File: config.mk
export PLATFORM = ihp-sg13g2
export DESIGN_NAME = areg_seq
export DESIGN_NICKNAME = d
export VERILOG_FILES = /design/src/rtl/areg_seq.sv
export SDC_FILE = /design/constraint.sdc
export NUM_CORES = 1
export LEC_CHECK = 0
export ABC_AREA = 1
export BUFFER_PORTS_ARGS = -buffer_cell sg13g2_buf_2
export CAP_MARGIN = 15
export CORE_AREA = 20 20 83 86
export CTS_CLUSTER_DIAMETER = 40
export DETAILED_ROUTE_END_ITERATION = 6
export DIE_AREA = 0 0 103 106
export PLACE_DENSITY_LB_ADDON = 0.3
export SLEW_MARGIN = 20
export SYNTH_ARGS = -nofsm -noshare
export SYNTH_HDL_FRONTEND = slang
export SYNTH_SLANG_ARGS = --single-unit
export TNS_END_PERCENT = 10
File: constraint.sdc
create_clock -name clock -period 2.5 [get_ports clock]
set_clock_uncertainty 0.2 [all_clocks]
set_input_delay 0.25 -clock clock [delete_from_list [all_inputs] [get_ports clock]]
set_output_delay 0.25 -clock clock [all_outputs]
set_load 0.02 [all_outputs]
File: src/rtl/areg_seq.sv
// -----------------------------------------------------------------------------
// areg_seq
//
// Purpose
//   Sequencer for the N-bit shift register `areg`. It accepts a parallel word on
//   a valid/ready input port, loads that word into `areg`, then shifts `areg`
//   N times. On every shift it samples `areg`'s serial output Q0 and rebuilds
//   the word LSB-first. The rebuilt word is returned on a valid/ready output
//   port, together with a flag that marks a loopback mismatch.
//
// Handshake semantics (both ports)
//   A transfer happens at the rising clock edge where valid and ready are both
//   high. `in_ready` and `out_valid` come from registered state only. Once
//   `out_valid` is raised it stays high, and `out_word`/`err` stay stable, until
//   the transfer happens. The one exception is `abort` (or reset), which drops
//   the pending word.
//
// Ports
//   clock        in   rising-edge clock, shared with areg
//   resetn       in   synchronous active-low reset
//   in_data      in   [N-1:0] word to transmit
//   in_valid     in   in_data valid
//   in_ready     out  high only in IDLE
//   abort        in   synchronous abort: clears areg and returns to IDLE
//   D            out  [N-1:0] parallel load data to areg (always tx_word)
//   C1, C0       out  areg control: 00 Load, 01 Reset, 10 Shift, 11 Hold
//   q0           in   areg Q0
//   out_word     out  [N-1:0] reassembled word
//   out_valid    out  high only in DONE
//   out_ready    in   consumer accepts out_word
//   err          out  out_word differs from the transmitted word
//   busy         out  state is not IDLE
//   dbg_state_o  out  [2:0] current FSM state, for checkers
// -----------------------------------------------------------------------------
module areg_seq #(
    parameter int N = 4
) (
    input  logic         clock,
    input  logic         resetn,
    input  logic [N-1:0] in_data,
    input  logic         in_valid,
    output logic         in_ready,
    input  logic         abort,
    output logic [N-1:0] D,
    output logic         C1,
    output logic         C0,
    input  logic         q0,
    output logic [N-1:0] out_word,
    output logic         out_valid,
    input  logic         out_ready,
    output logic         err,
    output logic         busy,
    output logic [2:0]   dbg_state_o
);

    // bit_cnt counts up to N inclusive, so it never wraps within a frame.
    localparam int CW = $clog2(N) + 1;
    localparam logic [CW-1:0] LAST_BIT = CW'(N - 1);

    typedef enum logic [2:0] {
        S_IDLE  = 3'd0,
        S_LOAD  = 3'd1,
        S_SHIFT = 3'd2,
        S_DONE  = 3'd3,
        S_CLR   = 3'd4
    } state_e;

    state_e        state_q, state_d;
    logic [N-1:0]  tx_word_q, tx_word_d;
    logic [N-1:0]  cap_q, cap_d;
    logic [CW-1:0] bit_cnt_q, bit_cnt_d;
    logic [N-1:0]  out_word_q, out_word_d;
    logic          err_q, err_d;

    // q0 enters at the MSB and the capture register moves toward the LSB.
    // After N shifts, bit i holds areg bit i as it was when loaded. Building
    // the shift through an N+1 wide vector keeps it legal when N == 1.
    logic [N:0]    cap_ext;
    logic [N-1:0]  cap_shift;

    assign cap_ext   = {q0, cap_q};
    assign cap_shift = cap_ext[N:1];

    // ---------------------------------------------------------------- state reg
    always_ff @(posedge clock) begin
        if (!resetn) begin
            state_q <= S_IDLE;
        end else begin
            state_q <= state_d;
        end
    end

    // --------------------------------------------------------------- next state
    // abort has priority over both handshakes. A word offered at the abort
    // edge is refused, and a word waiting in DONE is dropped.
    always_comb begin
        state_d = state_q;
        if (abort) begin
            state_d = S_CLR;
        end else begin
            case (state_q)
                S_IDLE:  if (in_valid) state_d = S_LOAD;
                S_LOAD:  state_d = S_SHIFT;
                S_SHIFT: if (bit_cnt_q == LAST_BIT) state_d = S_DONE;
                S_DONE:  if (out_ready) state_d = S_IDLE;
                S_CLR:   state_d = S_IDLE;
                default: state_d = S_IDLE;
            endcase
        end
    end

    // ------------------------------------------------------------------ outputs
    always_comb begin
        C1        = 1'b1;
        C0        = 1'b1;
        in_ready  = 1'b0;
        out_valid = 1'b0;
        busy      = 1'b1;
        case (state_q)
            S_IDLE: begin
                in_ready = 1'b1;
                busy     = 1'b0;
            end
            S_LOAD: begin
                C1 = 1'b0;
                C0 = 1'b0;
            end
            S_SHIFT: begin
                C1 = 1'b1;
                C0 = 1'b0;
            end
            S_DONE: begin
                out_valid = 1'b1;
            end
            S_CLR: begin
                C1 = 1'b0;
                C0 = 1'b1;
            end
            default: begin
                busy = 1'b1;
            end
        endcase
    end

    assign D           = tx_word_q;
    assign out_word    = out_word_q;
    assign err         = err_q;
    assign dbg_state_o = state_q;

    // ----------------------------------------------------------------- datapath
    always_comb begin
        tx_word_d  = tx_word_q;
        cap_d      = cap_q;
        bit_cnt_d  = bit_cnt_q;
        out_word_d = out_word_q;
        err_d      = err_q;
        if (!abort) begin
            case (state_q)
                S_IDLE: begin
                    if (in_valid) tx_word_d = in_data;
                end
                S_LOAD: begin
                    cap_d     = '0;
                    bit_cnt_d = '0;
                end
                S_SHIFT: begin
                    // q0 still shows the pre-shift areg bit at this edge.
                    cap_d     = cap_shift;
                    bit_cnt_d = bit_cnt_q + CW'(1);
                    if (bit_cnt_q == LAST_BIT) begin
                        out_word_d = cap_shift;
                        err_d      = (cap_shift != tx_word_q);
                    end
                end
                default: begin
                    tx_word_d = tx_word_q;
                end
            endcase
        end
    end

    always_ff @(posedge clock) begin
        if (!resetn) begin
            tx_word_q  <= '0;
            cap_q      <= '0;
            bit_cnt_q  <= '0;
            out_word_q <= '0;
            err_q      <= 1'b0;
        end else begin
            tx_word_q  <= tx_word_d;
            cap_q      <= cap_d;
            bit_cnt_q  <= bit_cnt_d;
            out_word_q <= out_word_d;
            err_q      <= err_d;
        end
    end

endmodule

==> metrics, run 1 <==
FILL cells=between 200 and 250; clock sink count=18; FP Rows=16; R2R Path End=cap_q[1]; Reg area=882 µm²; share of post-route cells with drive strength above 1=20.7%; Max Cap Viol=0; critical path fanouts, max=6; vias=between 800 and 900; Mapped Area=0.00169 mm²; Worst-path clk slew=about 60 ps; nets=~180; wl on Metal2=between 1500 and 2000 µm; Cell variety after synth=16; Layout area overhead=24.6%; peak supply drop=1.83 mV; Worst R2R Start=dbg_state_o[2]; Post-Route Utilization=between 50 and 60%; Compound-Gate Fraction of Synth Area=6.44%; Hold Crit Class=input pin to register; fmax=715 MHz; initial drt markers=50; Hold Violations, Final=0; core area=0.00377 mm²; Port Buf Inserts=26; crit end category=output port; warnings from Yosys=1; final worst slack=1100 ps; largest family of logic cells by synthesized area=simple AND/OR/NAND/NOR gates; CP startpoint kind=register; top sig layer=Metal4; Critical Path AT=950 ps; WL per Instance=19.0 µm; GRT Resource Usage Total=4.40%; max-fanout violation count=0; CTS Buf Count=5; Avg Cell Area, Syn=between 10 and 15 µm²; Pwr Total=0.000553 W; Hold-fix buffers, CTS=0; largest net degree at the start of global routing=8; required time of the critical path=2050 ps; DR WL Metal3=about 1300 µm; Worst Max-Slew Pin Slew=roughly 170 ps; clock latency on the worst-skew pair=190 ps; XOR/XNOR Fraction of Synth Area=~3.4%; Critical path origin=dbg_state_o[2]; vias in the first global route=848; tap cells=0; Placed Area=0.00205 mm²; Detail Placement HPWL=approximately 2600 µm; grt ovf=0; DR DRC count=0; status=completed; sequential fraction of the synthesis area=52.1%; Multi-input gate area=713 µm²; ANT cells=0; routability cong.=0.522; die area=between 0.01 and 0.015 mm²; PostCTS Resize Cnt=0; slew margin rel.=93.2%; Lkg Pwr=109 nW; post-synthesis simple-gate area fraction=32.3%; Vias/cell=approximately 4.8; Post-Syn Instances=119; root buf cell=buf_2; flop2flop setup slack=1290 ps; pins over their slew limit=0; mux cell area share after synthesis=0%; Starting Density=44.8%; setup TNS=0 ps; clock buffer depth=2; DRT Wirelength=~3200 µm; fin crit period=1400 ps; final worst path period share=56.0%; PD cells=roughly 260 mW/mm²; # IOs=27; drt pass-1 iters=4; Die Width=103 µm; cell area after layout=0.00211 mm²; Placement Setup Slack=1290 ps; first-pass GRT wire length=5060 µm; initial antenna violation count=0; H-tree Lvls=2; DIE HEIGHT=106 µm; Setup-failing EPs final=0; DRT antenna net count=0; Seq cells post-synth=18; Worst Path Class, Setup=register to output port; Setup Fix Bufs, Post-CTS=0; CTS tree=done; Metal4 Wirelength=42 µm; reg2reg path depth=6; worst setup path end=C0; unrepaired setup endpoints after global routing=false
-- routing by layer --
| layer | up-vias | global-route usage, % |
|---|---|---|
| Metal5 | - | 0 |
| Metal4 | 0 | 0 |
| Metal3 | 6 | 6.35 |
| Metal2 | 340 | 12.1 |
| Metal1 | 467 | - |
-- kinds of logic after synthesis --
group	Yosys count
xor+xnor	4
buf+inv	16
compound gates	12
flops	18
other cells	1
simple gates	68
-- cells in the final DEF (no fill, tap or decap), drive strengths merged --
master	instances
nor2b	1
xor2	4
inv	17
nand2	20
buf	32
o21ai	3
nand2b	2
a21oi	9
dfrbpq	18
nor2	29
nor3	10
nand3	6
tiehi	18
-- Yosys cell counts (all sizes together) --
cell | count | area share [%]
dfrbpq | 18 | 52
nor3 | 10 | 5.8
o21ai | 3 | 1.6
buf | 1 | 0.43
nor2 | 29 | 13
nor2b | 1 | 0.54
nand2 | 20 | 8.8
inv | 15 | 4.8
a21oi | 9 | 4.8
nand3 | 6 | 3.2
xor2 | 4 | 3.4
nand2b | 2 | 1.1
tiehi | 1 | 0.43
-- critical path, cell delays in order, from the launching register on --
cell	delay (ps)
dfrbpq_1	210
nor2_2	130
nand2_1	150
nand2_1	120
inv_1	50
buf_2	100
-- per-stage QoR --
step	instances	hold WS (ps)
3_3_place_gp	162	83.2
3_5_place_dp	162	91.4
5_1_grt	169	22.3
2_1_floorplan	136	71.9
6_report	169	28.5
4_1_cts	169	28.2
-- worst min-delay path by stage --
| stage | slack (ps) | cells past startpoint | startpoint | endpoint |
|---|---|---|---|---|
| final | 30 | 3 | abort | dbg_state_o[2] |
| after CTS | 30 | 3 | abort | dbg_state_o[2] |
| after global placement | 80 | 2 | bit_cnt_q[1] | bit_cnt_q[1] |
| after detailed placement | 90 | 2 | bit_cnt_q[1] | bit_cnt_q[1] |
| after global routing | 20 | 3 | abort | dbg_state_o[2] |
| after floorplan | 70 | 2 | bit_cnt_q[1] | bit_cnt_q[1] |
-- area by class of cell --
| class | count | area share (%) |
|---|---|---|
| clock buffers | 5 | 2.15 |
| inverters | 15 | 3.88 |
| tie cells | 18 | 6.20 |
| flip-flops and latches | 18 | 41.9 |
| repair buffers | 27 | 11.5 |
| multi-input cells | 84 | 33.9 |
| clock inverters | 2 | 0.517 |
-- flip-flops by register name, indices dropped and copies added (netlist names) --
signal       count
err              1
out_word         4
dbg_state_o      3
bit_cnt_q        3
cap_q            3
D                4
-- where the power goes --
group          switching (W)  internal, W
registers         0.00000416     0.000395
clock network      0.0000612    0.0000421
logic              0.0000317    0.0000189
Note: power is estimated with default switching activity, not from simulation.
==> run 2: changes to the inputs <==
--- a/config.mk
+++ b/config.mk
@@ -5,7 +5,7 @@
 export SDC_FILE = /design/constraint.sdc
 export NUM_CORES = 1
 export LEC_CHECK = 0
-export ABC_AREA = 1
+export ABC_AREA = 0
 export BUFFER_PORTS_ARGS = -buffer_cell sg13g2_buf_2
 export CAP_MARGIN = 15
 export CORE_AREA = 20 20 83 86
==> constraint.sdc (replaced) <==
create_clock -name clock -period 1.3 [get_ports clock]
set_clock_uncertainty 0.2 [all_clocks]
set_input_delay 0.13 -clock clock [delete_from_list [all_inputs] [get_ports clock]]
set_output_delay 0.13 -clock clock [all_outputs]
set_load 0.02 [all_outputs]
==> metrics, run 2 <==
grt ovf=0 (unchanged); Seq cells post-synth=18 (unchanged); Worst R2R Start=dbg_state_o[2]; die area=0.0109 mm² (unchanged); vias=842 (+3.6%); first-pass GRT wire length=5430 µm (+7.3%); H-tree Lvls=2 (unchanged); tap cells=0 (unchanged); fmax=788 MHz; Port Buf Inserts=26 (unchanged); GRT Resource Usage Total=4.64% (+0.24 points); CP startpoint kind=input pin; Die Width=103 µm (unchanged); main area contributors after synthesis=dfrbpq_1, mux2_1, and2_1, xnor2_1, nand3_1; Mapped Area=0.00175 mm² (+3.6%); Main synth FF type=dfrbpq_1; DRT antenna net count=0 (unchanged); Worst-path clk slew=60 ps (about the same); share of post-route cells with drive strength above 1=23.9% (+3.2 points); Yosys top cell by area=dfrbpq_1; DIE HEIGHT=106 µm (unchanged); Min Hold Slack=32.0 ps (+3.50 ps); worst-path cell chain=dlygate4sd3_1 -> buf_4 -> nand2_1 -> dlygate4sd3_1 -> nor2_1; clock buffer depth=2 (unchanged); most common cell after layout, fill and taps aside=buf_2; Critical path origin=resetn; P_sw=0.000185 W (+90%); nets=173 (-3.4%); fin crit period=~1300 ps; CTS Buf Count=5 (unchanged); top cell type's share of synthesized area=50.3% (-1.8 points); Post-Syn Instances=99 (-17%); crit-path most repeated cell=dlygate4sd3_1; peak supply drop=2.82 mV (+54%); setup TNS=0 ps (unchanged); routability cong.=0.527 (+0.92%); Post-Route Utilization=62.0% (+6.2 points); Avg Cell Area, Syn=17.7 µm² (+25%); DRT Wirelength=3370 µm (+5.0%); # IOs=27 (unchanged); Sw Share=17.1% (-0.41 points); Detail Placement HPWL=2590 µm (-1.8%); Lkg Pwr=103 nW (-5.9%); crit end category=register; status=completed; warnings from Yosys=1 (unchanged); max-fanout violation count=0 (unchanged); sequential fraction of the synthesis area=50.3% (-1.8 points); Cell variety after synth=26 (+10); Setup-failing EPs final=0 (unchanged); root buf cell=buf_2; Hold Crit Class=input pin to register; FILL cells=205 (-12%); core area=0.00377 mm² (unchanged); Max Cap Viol=0 (unchanged); pins over their slew limit=0 (unchanged); most common cell in the synthesized netlist=dfrbpq_1; Pwr Total=0.00108 W (+95%); Clock power frac=19.2% (+0.5 points); PD cells=461 mW/mm² (+76%); FP Rows=16 (unchanged); DR DRC count=0 (unchanged); Comb pwr share=10.1% (+1.0 points); CTS tree=done; initial antenna violation count=0 (unchanged); clock latency on the worst-skew pair=190 ps (about the same); Vias/cell=5.17 (+7.4%); Critical Path AT=1130 ps (+180 ps); Worst Max-Slew Pin Slew=213 ps (+41.7 ps); slew margin rel.=91.5% (-1.7 points); vias in the first global route=875 (+3.2%); Int Pwr=0.000895 W (+96%); largest net degree at the start of global routing=9 (+1); Worst Path Class, Setup=input pin to register; Setup Fix Bufs, Post-CTS=0 (unchanged); ANT cells=0 (unchanged); required time of the critical path=1160 ps (-890 ps); CP max-delay cell=dlygate4sd3_1; Seq pwr share=70.6% (-1.6 points); unrepaired setup endpoints after global routing=false; initial drt markers=43 (-14%); Max stage delay on crit path=400 ps (+190 ps); Layout area overhead=33.5%; Starting Density=46.4% (+1.6 points); drt pass-1 iters=4 (unchanged); Hold Violations, Final=0 (unchanged); top cells by count, synth=dfrbpq_1, and2_1, mux2_1; clock sink count=18 (unchanged); WL per Instance=20.6 µm (+8.8%); critical path fanouts, max=8 (+2); most frequent cells in the layout=buf_2, tiehi, dfrbpq_1; final worst path period share=97.6%; Hold Startpoint=abort
[run 2: area by class of cell]
| cell class | instances | area, µm² | area share (%) |
|---|---|---|---|
| sequential | 18 | 885 | 37.8 |
| multi-input combinational | 70 | 758 | 32.4 |
| tie | 18 | 131 | 5.58 |
| clock inverter | 2 | 10.9 | 0.465 |
| clock buffer | 5 | 45.4 | 1.94 |
| timing repair buffer | 45 | 483 | 20.6 |
| inverter | 5 | 27.2 | 1.16 |
[run 2: logic make-up after synthesis]
group | count (synthesis) | share of synthesized area [%]
AO/OA/AOI/OAI | 13 | 7.55
buffers and inverters | 10 | 6.00
XOR/XNOR | 6 | 4.97
other | 1 | 0.414
flip-flops | 18 | 50.3
multiplexers | 9 | 9.42
AND/OR/NAND/NOR | 42 | 21.3
[run 2: layer usage]
metal	global-route usage [%]	up-vias	wire, µm
Metal3	6.68	20	1400
Metal5	0	-	0
Metal1	-	459	-
Metal4	0	0	74
Metal2	12.8	363	1890
[run 2: power by group through the flow]
stage / Clock [W] / Sequential [W] / Combinational [W]
finish: 0.000208 / 0.000763 / 0.000110
global route: 0.000236 / 0.000761 / 0.000120
CTS: 0.000213 / 0.000761 / 0.000106
detailed placement: 0 / 0.000775 / 0.0000880
global placement: 0 / 0.000775 / 0.0000872
floorplan: 0 / 0.000779 / 0.0000512
[run 2: worst max-delay path, delay by kind of cell]
| family | cells | cell delay [ps] |
|---|---|---|
| buffers and inverters | 3 | 860 |
| AND/OR/NAND/NOR | 2 | 150 |
[run 2: repair_timing]
action | CTS | global route
resized for setup | 0 | 5
endpoints found under the setup margin | 0 | 8
hold buffers | 10 | 1
hold endpoints to repair | 12 | 1
[run 2: worst paths after layout]
| check | endpoint | slack, ps | cells after the start |
|---|---|---|---|
| max | dbg_state_o[0] | 30 | 5 |
| min | bit_cnt_q[1] | 30 | 4 |
| max reg2reg | dbg_state_o[0] | 80 | 4 |
| min reg2reg | err | 120 | 2 |
[run 2: metrics by stage]
step / std cells / instance area (µm²) / setup WS, ps
after global routing: 163 / 2340 / 2.88
after CTS: 162 / 2310 / 22.2
after floorplan: 116 / 1880 / 126
after detailed placement: 145 / 2090 / 64.0
final: 163 / 2340 / 31.3
after global placement: 145 / 2090 / 70.1
==> run 3: changes to the inputs <==
--- a/config.mk
+++ b/config.mk
@@ -12,7 +12,7 @@
 export CTS_CLUSTER_DIAMETER = 40
 export DETAILED_ROUTE_END_ITERATION = 6
 export DIE_AREA = 0 0 103 106
-export PLACE_DENSITY_LB_ADDON = 0.3
+export PLACE_DENSITY = 0.7
 export SLEW_MARGIN = 20
 export SYNTH_ARGS = -nofsm -noshare
 export SYNTH_HDL_FRONTEND = slang
==> constraint.sdc (replaced) <==
create_clock -name clock -period 1.3 [get_ports clock]
set_clock_uncertainty 0.2 [all_clocks]
set_input_delay 0.13 -clock clock [delete_from_list [all_inputs] [get_ports clock]]
set_output_delay 0.13 -clock clock [all_outputs]
set_load 0.005 [all_outputs]
==> metrics, run 3 (synthesis results as in run 2) <==
CP startpoint kind=register; GRT Resource Usage Total=4.49% (-0.15 points); ANT cells=0 (unchanged); tap cells=0 (unchanged); first-pass GRT wire length=5210 µm (-4.1%); Min Hold Slack=9.71 ps (-22.3 ps); Detail Placement HPWL=2530 µm (-2.5%); largest net degree at the start of global routing=9 (unchanged); unrepaired setup endpoints after global routing=false; FILL cells=213 (+3.9%); drt pass-1 iters=4 (unchanged); pins over their slew limit=0 (unchanged); fin crit period=1220 ps (-45.3 ps); fmax=817 MHz (+3.7%); initial antenna violation count=0 (unchanged); vias in the first global route=819 (-6.4%); WL per Instance=20.7 µm (+0.27%); Hold Crit Class=input pin to register; Starting Density=46.4% (unchanged); most frequent cells in the layout=buf_2, dfrbpq_1, tiehi; # IOs=27 (unchanged); initial drt markers=57 (+33%); FP Rows=16 (unchanged); crit end category=register; Seq pwr share=71.5% (+0.9 points); root buf cell=buf_2; DRT Wirelength=3310 µm (-1.6%); Worst Max-Slew Pin Slew=241 ps (+28.3 ps); CP max-delay cell=dfrbpq_1; Comb pwr share=9.0% (-1.1 points); R2R Path End=out_word[1]; Setup-failing EPs final=0 (unchanged); clock buffer depth=2 (unchanged); Lkg Pwr=102 nW (-0.59%); routability cong.=0.489 (-7.1%); H-tree Lvls=2 (unchanged); DRT antenna net count=0 (unchanged); most common cell after layout, fill and taps aside=buf_2; Max Cap Viol=0 (unchanged); reg2reg path depth=5 (+1); Multi-input gate area=758 µm² (unchanged); worst setup path end=out_word[1]; placed cell count=144 (-0.69%); final worst path period share=94.1% (-3.5 points); setup TNS=0 ps (unchanged); Worst-path clk slew=50 ps (about the same); critical path fanouts, max=7 (-1); Hold Startpoint=in_data[0]; Hold Violations, Final=0 (unchanged); Worst Path Class, Setup=register to register; core area=0.00377 mm² (unchanged); cell area after layout=0.00229 mm² (-2.2%); max-fanout violation count=0 (unchanged); Vias/cell=5.16 (-0.18%); Placed Area=0.00209 mm² (-0.26%); die area=0.0109 mm² (unchanged); Worst R2R Start=dbg_state_o[1]; CTS tree=done; P_sw=0.000175 W (-5.1%); Max stage delay on crit path=230 ps (-170 ps); DR DRC count=0 (unchanged); DIE HEIGHT=106 µm (unchanged); PD cells=465 mW/mm² (+0.86%); CTS Buf Count=5 (unchanged); Port Buf Inserts=26 (unchanged); Int Pwr=0.000890 W (-0.56%); nets=170 (-1.7%); Critical path origin=dbg_state_o[1]; peak supply drop=3.08 mV (+9.4%); worst-path cell chain=and3_2 -> nand3_1 -> buf_1 -> mux2_1 -> and2_1; Layout area overhead=30.6%; clock sink count=18 (unchanged); grt ovf=0 (unchanged); clock latency on the worst-skew pair=190 ps (about the same); Clock power frac=19.5% (+0.3 points); Sw Share=16.5% (-0.65 points); slew margin rel.=90.4% (-1.1 points); Critical Path AT=1090 ps (-40 ps); status=completed; vias=825 (-2.0%); filler-free cell count of the finished design=160 (-1.8%); Setup Fix Bufs, Post-CTS=0 (unchanged); Die Width=103 µm (unchanged); share of post-route cells with drive strength above 1=23.1% (-0.80 points); required time of the critical path=1170 ps (about the same); Post-Route Utilization=60.7% (-1.3 points); flop2flop setup slack=80 ps (about the same); Reg area=882 µm² (-0.41%)
-- run 3: layout make-up --
type	instances	area share [%]
clock buffer	5	1.98
clock inverter	2	0.475
inverter	5	1.19
multi-input combinational	70	33.1
sequential	18	38.5
tie	18	5.71
timing repair buffer	42	19.0
-- run 3: worst min path at each step --
stage               slack, ps  cells after the start             end
floorplan                  20                      1  dbg_state_o[2]
global placement          100                      2             err
detailed placement        100                      2             err
CTS                         4                      3            D[1]
global route                3                      3            D[0]
finish                     10                      3            D[0]
-- run 3: power groups by stage --
stage                     Clock [W]  Combinational, W  Sequential [W]
after detailed placement          0         0.0000786        0.000775
after global routing       0.000234          0.000106        0.000761
after CTS                  0.000213         0.0000936        0.000762
final                      0.000208         0.0000958        0.000762
after global placement            0         0.0000777        0.000775
after floorplan                   0         0.0000463        0.000775
-- run 3: worst max-delay path, delay by kind of cell (launching register included) --
family	cells	cell delay (ps)
AND/OR/NAND/NOR	3	360
flip-flops	1	230
buffers and inverters	1	160
multiplexers	1	160
-- run 3: metal layers --
| metal | routed length, µm | global-route usage (%) | vias up | share of wire [%] |
|---|---|---|---|---|
| Metal4 | 90 | 0 | 0 | 2.7 |
| Metal3 | 1300 | 6.16 | 14 | 39 |
| Metal5 | 0 | 0 | - | 0 |
| Metal1 | - | - | 453 | - |
| Metal2 | 1920 | 12.8 | 358 | 58 |
-- run 3: through the flow --
stage                     worst slack [ps]  power (W)
after CTS                             45.5    0.00107
after global placement                 123   0.000853
final                                 76.6    0.00107
after detailed placement               103   0.000854
after floorplan                        185   0.000821
after global routing                  8.85    0.00110
-- run 3: repair_timing --
action,CTS,global route
resized for setup,0,2
endpoints found under the setup margin,0,2
hold endpoints to repair,10,1
hold buffers,8,1
